## src/rtl/alu_op_sequencer.sv

```systemverilog
// Initiator-side sequencer for the parameterised ALU: accepts an op request, holds the ALU
// inputs for one settle cycle, then returns the captured result on a response handshake.
module alu_op_sequencer #(
  parameter int         Ancho = 4,
  parameter logic [3:0] MaxOp = 4'h9
) (
  input  logic             clk,
  input  logic             rst,
  input  logic             req_valid,
  output logic             req_ready,
  input  logic [Ancho-1:0] req_a,
  input  logic [Ancho-1:0] req_b,
  input  logic [3:0]       req_op,
  input  logic             req_flag_in,
  input  logic             req_chain,
  output logic [Ancho-1:0] alu_a,
  output logic [Ancho-1:0] alu_b,
  output logic [3:0]       alu_control,
  output logic             alu_flag_in,
  input  logic [Ancho-1:0] alu_result,
  input  logic             alu_flags,
  input  logic             alu_z,
  output logic             rsp_valid,
  input  logic             rsp_ready,
  output logic [Ancho-1:0] rsp_result,
  output logic             rsp_flags,
  output logic             rsp_zero,
  output logic             rsp_err,
  output logic [7:0]       op_count
);

  // state | meaning
  // IDLE  | ready for a request
  // DRIVE | ALU inputs held for one settle cycle, result captured at its end
  // RESP  | response presented until the consumer takes it
  typedef enum logic [1:0] {IDLE, DRIVE, RESP} state_t;

  state_t           state_q, state_d;
  logic [Ancho-1:0] alu_a_q, alu_a_d, alu_b_q, alu_b_d;
  logic [3:0]       alu_ctl_q, alu_ctl_d;
  logic             alu_fin_q, alu_fin_d;
  logic [Ancho-1:0] rsp_result_q, rsp_result_d;
  logic             rsp_flags_q, rsp_flags_d;
  logic             rsp_zero_q, rsp_zero_d;
  logic             rsp_err_q, rsp_err_d;
  logic [Ancho-1:0] last_result_q, last_result_d;
  logic             last_valid_q, last_valid_d;
  logic [7:0]       op_count_q, op_count_d;

  always_ff @(posedge clk or posedge rst) begin
    if (rst) begin
      state_q       <= IDLE;
      alu_a_q       <= '0;
      alu_b_q       <= '0;
      alu_ctl_q     <= '0;
      alu_fin_q     <= 1'b0;
      rsp_result_q  <= '0;
      rsp_flags_q   <= 1'b0;
      rsp_zero_q    <= 1'b0;
      rsp_err_q     <= 1'b0;
      last_result_q <= '0;
      last_valid_q  <= 1'b0;
      op_count_q    <= '0;
    end else begin
      state_q       <= state_d;
      alu_a_q       <= alu_a_d;
      alu_b_q       <= alu_b_d;
      alu_ctl_q     <= alu_ctl_d;
      alu_fin_q     <= alu_fin_d;
      rsp_result_q  <= rsp_result_d;
      rsp_flags_q   <= rsp_flags_d;
      rsp_zero_q    <= rsp_zero_d;
      rsp_err_q     <= rsp_err_d;
      last_result_q <= last_result_d;
      last_valid_q  <= last_valid_d;
      op_count_q    <= op_count_d;
    end
  end

  always_comb begin
    state_d       = state_q;
    alu_a_d       = alu_a_q;
    alu_b_d       = alu_b_q;
    alu_ctl_d     = alu_ctl_q;
    alu_fin_d     = alu_fin_q;
    rsp_result_d  = rsp_result_q;
    rsp_flags_d   = rsp_flags_q;
    rsp_zero_d    = rsp_zero_q;
    rsp_err_d     = rsp_err_q;
    last_result_d = last_result_q;
    last_valid_d  = last_valid_q;
    op_count_d    = op_count_q;
    case (state_q)
      IDLE: begin
        if (req_valid) begin
          if (req_op <= MaxOp) begin
            // A chained op with no prior result feeds zero rather than stale data
            if (req_chain) alu_a_d = last_valid_q ? last_result_q : '0;
            else           alu_a_d = req_a;
            alu_b_d   = req_b;
            alu_ctl_d = req_op;
            alu_fin_d = req_flag_in;
            state_d   = DRIVE;
          end else begin
            rsp_result_d = '0;
            rsp_flags_d  = 1'b0;
            rsp_zero_d   = 1'b0;
            rsp_err_d    = 1'b1;
            state_d      = RESP;
          end
        end
      end
      DRIVE: begin
        rsp_result_d  = alu_result;
        rsp_flags_d   = alu_flags;
        rsp_zero_d    = alu_z;
        rsp_err_d     = 1'b0;
        last_result_d = alu_result;
        last_valid_d  = 1'b1;
        op_count_d    = op_count_q + 8'd1;
        state_d       = RESP;
      end
      RESP: begin
        if (rsp_ready) state_d = IDLE;
      end
      default: state_d = IDLE;
    endcase
  end

  assign req_ready   = (state_q == IDLE);
  assign rsp_valid   = (state_q == RESP);
  assign alu_a       = alu_a_q;
  assign alu_b       = alu_b_q;
  assign alu_control = alu_ctl_q;
  assign alu_flag_in = alu_fin_q;
  assign rsp_result  = rsp_result_q;
  assign rsp_flags   = rsp_flags_q;
  assign rsp_zero    = rsp_zero_q;
  assign rsp_err     = rsp_err_q;
  assign op_count    = op_count_q;

endmodule

```

## config.mk

```make
export PLATFORM = ihp-sg13g2
export DESIGN_NAME = alu_op_sequencer
export DESIGN_NICKNAME = d
export VERILOG_FILES = /design/src/rtl/alu_op_sequencer.sv
export SDC_FILE = /design/constraint.sdc
export NUM_CORES = 1
export LEC_CHECK = 0
export BUFFER_PORTS_ARGS = -buffer_cell sg13g2_buf_4
export CELL_PAD_IN_SITES_DETAIL_PLACEMENT = 1
export CELL_PAD_IN_SITES_GLOBAL_PLACEMENT = 2
export CORE_AREA = 17 17 113 116
export DETAILED_ROUTE_END_ITERATION = 10
export DIE_AREA = 0 0 130 133
export PLACE_DENSITY = 0.76
export SYNTH_ARGS = -nofsm -noshare
export SYNTH_HDL_FRONTEND = slang
export SYNTH_SLANG_ARGS = --single-unit
```

## constraint.sdc

```tcl
create_clock -name clk -period 0.9 [get_ports clk]
set_clock_uncertainty 0.05 [all_clocks]
set_input_delay 0.09 -clock clk [delete_from_list [all_inputs] [get_ports clk]]
set_output_delay 0.09 -clock clk [all_outputs]
set_load 0.03 [all_outputs]
```

==> results of run 1 <==
==> report_power, final <==
group | internal [mW] | switching (mW)
registers | 2.93 | 0.265
logic | 1.07 | 0.991
clock network | 0.408 | 0.392
==> critical path, cell delays in order, from the launching register on <==
cell and delay [ns]:
dfrbpq_2 0.22, nor2_2 0.07, nand3_1 0.11, buf_4 0.12, buf_1 0.08, mux2_2 0.14
==> cell type report <==
type / instances / area share (%)
clock buffer: 11 / 3.49
clock inverter: 5 / 0.654
inverter: 14 / 1.87
sequential: 35 / 41.5
multi-input combinational: 71 / 21.3
timing repair buffer: 97 / 31.2
==> path summary, 6_finish.rpt <==
| check | endpoint | depth (start not counted) |
|---|---|---|
| setup / recovery | alu_control[1] | 5 |
| min in group asynchronous | state_q[0] | 2 |
| setup reg to reg | alu_control[1] | 5 |
| hold reg to reg | op_count[7] | 1 |
| max in group asynchronous | alu_control[2] | 4 |
| hold / removal | rsp_result[1] | 3 |
==> logic make-up (layout without fill, tap and decap cells) <==
family | after synthesis | in the layout | share of synthesized area, %
buf+inv | 19 | 127 | 6.65
mux | 17 | 17 | 11.5
compound gates | 25 | 25 | 8.36
xor+xnor | 8 | 8 | 4.22
simple gates | 21 | 21 | 7.05
flops | 35 | 35 | 62.3
==> per-layer routing <==
layer | wire length (um) | share of wire (%) | global-route usage (%)
Metal2 | 3710 | 58 | 13.6
Metal3 | 2610 | 41 | 7.83
Metal4 | 37 | 0.58 | 0
Metal5 | 0 | 0 | 0
==> cells in the mapped netlist, drive strengths merged <==
cell type / instances / area, um^2
a21oi: 13 / 118
a22oi: 2 / 21.7
and2: 1 / 9.07
buf: 5 / 107
dfrbpq: 35 / 1710
inv: 14 / 76.2
mux2: 17 / 316
nand2b: 3 / 27.2
nand3: 7 / 63.5
nand3b: 1 / 12.7
nand4: 2 / 21.8
nor2: 3 / 21.8
nor2b: 2 / 18.1
nor3: 1 / 9.07
nor4: 1 / 10.9
o21ai: 10 / 90.7
xnor2: 6 / 87.1
xor2: 2 / 29.0
==> sequential cells by signal (all words and copies together) (netlist names) <==
register / flops
op_count: 8
alu_a: 4
alu_b: 4
alu_control: 4
last_result_q: 4
rsp_result: 4
state_q: 2
alu_flag_in: 1
last_valid_q: 1
rsp_err: 1
rsp_flags: 1
rsp_zero: 1
==> timing repair <==
item | in CTS | in global routing
endpoints found under the hold margin | 4 | 5
gates resized for setup | 9 | 6
hold buffers | 4 | 5
pin swaps | 2 | 6
setup buffers | 3 | 10
endpoints found under the setup margin | 23 | 19
==> metrics by stage <==
| stage | hold WS [ns] | util [%] | setup slack (ns) | TNS (ns) |
|---|---|---|---|---|
| after floorplan | 0.159 | - | -0.0667 | -0.647 |
| after global placement | 0.220 | 40.2 | -0.0138 | -0.0741 |
| after detailed placement | 0.223 | 40.5 | -0.0574 | -0.529 |
| after global routing | -0.00862 | 46.1 | -0.0941 | -1.12 |
| after CTS | 0.000214 | 43.8 | -0.00629 | -0.0124 |
| final | 0.0186 | 46.1 | -0.00825 | -0.00921 |
==> flow_summary.yaml, run 1 <==
detailed_routing:
  vias: 1257
  drt-initial-drc-count: 72
  ant_nets: 0
  wl_um: 6360
  wl_per_cell_um: 27.3
  drc_errors: 0
  routed_via_density: 5.39
  first_pass_iters: 4
final_layout:
  antennaDiodeCount: 0
  layout.nets: 252
  area.sequential_um2: 1730
  drive_gt1_share_pct: 40.3
  multi_input_area_um2: 885
  stdcell_count: 233
  final_cell_area_um2: 4160
  final_common_cell: "buf_4"
  final_cell_mix: "65 x buf_4, 28 x dfrbpq_1, 22 x buf_1"
  area_delta_synth_final_pct: 51.2
  nFillCells: 586
setup_path:
  cp.required_ns: 0.95
  startpoint_type: "flip-flop"
  cp_max_fo: 7
  crit_type: "reg -> reg"
  r2r_slack_ns: -0.008
  crit_path_start: "state_q[0]"
  reg2reg_from: "state_q[0]"
  worstSetupEndpointType: "flip-flop"
  crit_arrival_ns: 0.96
power:
  power.density_nw_per_um2: 1460
  vdd_drop_max_v: 0.0107
  power_mw: 6.06
  p_leak_nw: 321
cts:
  numCtsBuffers: 9
  cts_buffer_depth: 2
  clk_pin_slew_ns: 0.05
  cts.sinks: 35
  cts_htree_levels: 3
  cts_root_buf: "buf_4"
  cts_tree: "built"
  insertion_delay_ns: 0.23
die:
  core-area_um2: 9030
  chipWidth_um: 130
  dieHeight_um: 133
  core.rowCount: 25
  n_tap_cell: 0
  io_pins: 54
  initial_core_util_pct: 30.5
  die_area_um2: 17300
timing:
  grt_setup_unrepaired: "yes"
  fin_crit_ns: 0.908
  fmax_mhz: 1100
  fin_ws_ns: -0.00825
  post-route-period-util_pct: 101
  worstMarginPinSlew_ns: 0.238
  finalHoldViolCount: 0
  setup_viol: 2
  relSlewSlack_pct: 90.5
  final_max_slew_viol_count: 0
  drv_fanout: 0
outcome:
  status: "finished with violations"
  violations: "negative setup slack"
global_routing:
  grt-ovfl-total: 0
  grt_pass1_wl_um: 9470
  grt_max_degree: 9
  grt_pass1_vias: 1356
  track_usage_pct: 5.16
  antenna_found_initial: 0
min_path:
  holdCritPathClass: "in -> reg"
  hold_start: "alu_result[1]"
synthesis:
  synthCells: 125
  yosysWarnings: 1
  yosysSeqAreaShare_pct: 62.3
  synth_area_per_cell_um2: 22.0
  syn_nets: 149
  synth_cell_types: 22
  ys_ff_latch: 35
  synth_area_um2: 2750
place:
  post-dp-hpwl_um: 4740
  place_congestion: 0.493
  io_buffers: 53
  place_inst: 195
  placed_area_um2: 3650
run:
  max-cap-violations: 0
Power figures use the tool's default switching activity.
==> run 2: changes to the inputs <==
- CELL_PAD_IN_SITES_DETAIL_PLACEMENT: 1 -> default
- CELL_PAD_IN_SITES_GLOBAL_PLACEMENT: 2 -> default
- CORE_AREA: 17 17 113 116 -> 18 18 97 100
- DIE_AREA: 0 0 130 133 -> 0 0 115 118
- PLACE_DENSITY: 0.76 -> 0.77
==> run 2 against run 1 <==
- the run now ends clean
- clock power fell by 2.5%
- non-clock buffer count fell by 14
- combinational power fell by 7%
- design area fell by 5.7%
- via count fell by 7.4%
- die area fell by 22%
- largest power group unchanged
==> flow_summary.yaml, run 2 (synthesis results as in run 1) <==
setup_path:
  cp_num_buf_inv: 2
  cp.required_ns: 0.76
  crit_type: "reg -> out"
  critical-path-top-delay-family: "flip-flops"
  worstSetupEndpointType: "primary output"
  crit_slowest_cell: "dfrbpq_2"
  path_cells: "buf_8 > nor2b_2 > buf_8"
  startpoint_type: "flip-flop"
  cp.depth: 3
  r2r_cells: 4
  crit_arrival_ns: 0.76
  path_common_cell: "buf_8"
  cp_max_fo: 5
  slowest_delay_ns: 0.23
detailed_routing:
  first_pass_iters: 4
  drt-initial-drc-count: 97
  vias: 1164
  ant_nets: 0
  drc_errors: 0
  wl_metal2_um: 3580
  highest_layer: "Metal4"
  wl_per_cell_um: 25.9
  routed_via_density: 5.32
  wl_um: 5660
  routed-wl-metal3_um: 2000
  wl_metal4_um: 76
global_routing:
  grt_max_degree: 9
  grt_pass1_wl_um: 8530
  grt-ovfl-total: 0
  antenna_found_initial: 0
  track_usage_pct: 5.89
  grt_pass1_vias: 1241
die:
  die_area_um2: 13600
  initial_core_util_pct: 44.1
  core.rowCount: 21
  chipWidth_um: 115
  io_pins: 54
  n_tap_cell: 0
  core-area_um2: 6250
  dieHeight_um: 118
timing:
  grt_setup_unrepaired: "yes"
  fmax_mhz: 1120
  holdWs_ns: 0.0128
  fin_crit_ns: 0.895
  relSlewSlack_pct: 86.5
  tns_ns: 0
  worstMarginPinSlew_ns: 0.338
  setup_viol: 0
  post-route-period-util_pct: 99.5
  final_max_slew_viol_count: 0
  drv_fanout: 0
  finalHoldViolCount: 0
power:
  power.density_nw_per_um2: 1500
  p_leak_nw: 179
  vdd_drop_max_v: 0.00888
final_layout:
  final_common_cell: "buf_4"
  antennaDiodeCount: 0
  area_delta_synth_final_pct: 42.6
  layout.nets: 238
  drive_gt1_share_pct: 40.6
  nFillCells: 301
  largest_reg_flops: 8
  final_cell_mix: "61 x buf_4, 28 x dfrbpq_1, 18 x inv_1, 18 x buf_1"
cts:
  cts.sinks: 35
  cts_root_buf: "buf_4"
  numCtsBuffers: 9
  cts_tree: "built"
  cts_htree_levels: 3
  clk_pin_slew_ns: 0.04
  insertion_delay_ns: 0.22
  cts_buffer_depth: 2
min_path:
  holdCritPathClass: "in -> reg"
  min_path_cells: 3
place:
  io_buffers: 53
  place_congestion: 0.495
  post-dp-hpwl_um: 4500
run:
  max-cap-violations: 0
outcome:
  status: "completed"
## run 2: cell count changes in the layout (fill, tap and decap cells not counted), sizes merged
cell,previous run,this run
buf,99,90
dlygate4sd3,9,4
## run 2: worst paths after layout
check | startpoint | endpoint | slack (ns)
setup / recovery | state_q[1] | rsp_valid | 0.005
hold / removal | alu_result[2] | rsp_result[2] | 0.01
setup reg to reg | state_q[1] | alu_control[0] | 0.02
hold reg to reg | op_count[4] | op_count[4] | 0.24
max in group asynchronous | rst | rsp_result[1] | 0.43
min in group asynchronous | rst | alu_control[0] | 0.08
## run 2: worst reg2reg max path, stage by stage (launching register included)
cell	delay [ns]
dfrbpq_2	0.22
nor2_2	0.07
nand3_1	0.12
buf_2	0.15
mux2_2	0.15
## run 2: where the power goes
part           switching (mW)  total (mW)  internal, mW
Clock                   0.372       0.780         0.408
Sequential              0.266        3.20          2.93
Combinational           0.949        1.93         0.978
Total                    1.59        5.90          4.32
## run 2: timing repair
action	CTS	global route
endpoints found under the hold margin	0	4
pin swaps	2	2
gates cloned	0	0
endpoints found under the setup margin	22	19
gates resized for setup	8	3
hold buffers	0	4
setup buffers	1	5
## run 2: area by class of cell
type | instances | area, um^2 | share of cell area [%]
multi-input cells | 71 | 885 | 22.5
clock buffers | 11 | 145 | 3.70
clock inverters | 5 | 27.2 | 0.693
repair buffers | 83 | 1070 | 27.1
flip-flops and latches | 35 | 1730 | 44.0
inverters | 14 | 78.0 | 1.99
## run 2: per-stage QoR
stage          worst slack, ns  util (%)  cells  power (mW)  instance area (um^2)
2_1_floorplan          -0.0667         -    125        4.20                  2790
3_3_place_gp          -0.00803      57.6    193        4.99                  3600
3_5_place_dp           -0.0564      57.6    193        5.05                  3600
4_1_cts                0.00144      61.1    210        5.89                  3820
5_1_grt                -0.0395      62.9    219        6.17                  3930
6_report               0.00473      62.9    219        5.90                  3930
## run 2: per-layer routing
layer	vias up	GRT usage (%)
Metal4	0	0.0681
Metal3	16	7.45
Metal2	509	17.0
Metal1	639	-
Metal5	-	0
==> run 3: changes to the inputs <==
- CORE_AREA: 18 18 97 100 -> 20 20 99 102
- DIE_AREA: 0 0 115 118 -> 0 0 119 122
- RECOVER_POWER: default -> 100
==> run 3 against run 2 <==
- non-clock buffer count shrank 1
- design area fell by 3.6%
- critical path depth increased by 2
- wire length increased by 9.3%
- largest power group unchanged
- highest routed layer unchanged
==> flow_summary.yaml, run 3 (synthesis results as in run 1) <==
cts:
  clk_pin_slew_ns: 0.04
  numCtsBuffers: 9
  cts_htree_levels: 3
  insertion_delay_ns: 0.21
  cts_tree: "built"
  cts.sinks: 35
  cts_root_buf: "buf_4"
  cts_buffer_depth: 2
timing:
  setup_viol: 0
  post-route-period-util_pct: 99.6
  fin_ws_ns: 0.00355
  fmax_mhz: 1120
  grt_setup_unrepaired: "yes"
  worstMarginPinSlew_ns: 0.371
  relSlewSlack_pct: 85.2
  tns_ns: 0
  drv_fanout: 0
  final_max_slew_viol_count: 0
  finalHoldViolCount: 0
  fin_crit_ns: 0.896
final_layout:
  nFillCells: 285
  area_delta_synth_final_pct: 37.5
  final_cell_mix: "44 x buf_1, 38 x buf_4, 29 x dfrbpq_1"
  layout.nets: 237
  antennaDiodeCount: 0
  drive_gt1_share_pct: 29.4
  final_common_cell: "buf_1"
  largest_reg_flops: 8
setup_path:
  cp.required_ns: 0.94
  path_cells: "buf_2 > nor2b_2 > buf_2 > a21oi_1 > a21oi_1"
  r2r_slack_ns: 0.004
  r2r_cells: 5
  cp_max_fo: 7
  r2r-end: "rsp_result[1]"
  worstSetupEndpointType: "flip-flop"
  reg2reg_from: "state_q[1]"
  crit_arrival_ns: 0.93
  startpoint_type: "flip-flop"
  crit_type: "reg -> reg"
  crit_slowest_cell: "dfrbpq_2"
  slowest_delay_ns: 0.22
detailed_routing:
  routed_via_density: 5.51
  wl_per_cell_um: 28.4
  ant_nets: 0
  vias: 1202
  first_pass_iters: 4
  drt-initial-drc-count: 79
  drc_errors: 0
  wl_um: 6190
run:
  max-cap-violations: 0
place:
  post-place-ws_ns: -0.0608
  io_buffers: 53
  place_congestion: 0.528
  post-dp-hpwl_um: 4770
min_path:
  holdPathEnd: "alu_b[1]"
  holdCritPathClass: "in -> reg"
  hold_start: "req_b[1]"
  min_path_cells: 2
die:
  n_tap_cell: 0
  core.rowCount: 20
  core-area_um2: 5950
  initial_core_util_pct: 46.3
  chipWidth_um: 119
  io_pins: 54
  die_area_um2: 14500
  dieHeight_um: 122
global_routing:
  grt-ovfl-total: 0
  grt_pass1_wl_um: 8980
  grt_max_degree: 9
  antenna_found_initial: 0
  grt_pass1_vias: 1244
  track_usage_pct: 5.87
outcome:
  status: "completed"
power:
  p_leak_nw: 165
  power.density_nw_per_um2: 1510
  vdd_drop_max_v: 0.00745
  power_mw: 5.71
-- run 3: cell count changes in the layout (fill, tap and decap cells not counted) --
cell,before,now
buf_1,18,44
buf_16,0,1
buf_2,9,5
buf_4,61,38
buf_8,2,4
dfrbpq_1,28,29
dfrbpq_2,7,6
dlygate4sd2_1,0,1
dlygate4sd3_1,4,0
nor2_1,2,1
nor2_2,1,2
nor2b_1,0,1
nor2b_2,2,1
-- run 3: final cells by class --
class	instances	area, um^2	share of cell area, %
clock buffer	11	145	3.83
inverter	14	78.0	2.06
sequential	35	1730	45.6
clock inverter	5	27.2	0.719
timing repair buffer	82	925	24.4
multi-input combinational	71	885	23.4
-- run 3: worst max-delay path by stage --
stage / depth (start not counted) / to / startpoint
after detailed placement: 4 / op_count[3] / state_q[0]
after global routing: 5 / rsp_result[0] / state_q[1]
after CTS: 4 / alu_a[1] / state_q[1]
final: 5 / rsp_result[1] / state_q[1]
after floorplan: 6 / alu_a[0] / state_q[0]
after global placement: 4 / alu_control[0] / state_q[0]
-- run 3: per-layer routing --
layer / global-route usage [%] / wire length, um / vias up
Metal1: - / - / 633
Metal2: 18.4 / 3960 / 545
Metal3: 6.88 / 2140 / 24
Metal4: 0 / 97 / 0
Metal5: 0 / 0 / -
-- run 3: power by group --
group / total (mW) / internal [mW] / switching (mW)
clock: 0.782 / 0.408 / 0.374
combinational: 1.76 / 0.771 / 0.993
sequential: 3.17 / 2.93 / 0.240
total: 5.71 / 4.11 / 1.61
-- run 3: what timing repair did --
action                                  4_1_cts  5_1_grt
hold buffers                                  0        0
setup buffers                                 2       10
gates cloned                                  0        0
pin swaps                                     2        7
gates resized for setup                       3       13
endpoints found under the setup margin       26       22
-- run 3: through the flow --
| stage | instances | utilization, % | hold WS [ns] | cell area [um^2] |
|---|---|---|---|---|
| after detailed placement | 191 | 60.4 | 0.224 | 3600 |
| after global routing | 218 | 63.6 | 0.00166 | 3790 |
| after global placement | 191 | 60.4 | 0.221 | 3600 |
| after floorplan | 125 | - | 0.159 | 2790 |
| final | 218 | 63.6 | 0.0192 | 3790 |
| after CTS | 209 | 63.7 | 0.0110 | 3790 |
-- run 3: worst max-delay path: cells and delay by family (launching register included) --
kind	cells	cell delay [ns]
flops	1	0.22
compound gates	2	0.19
simple gates	1	0.08
buf+inv	2	0.24
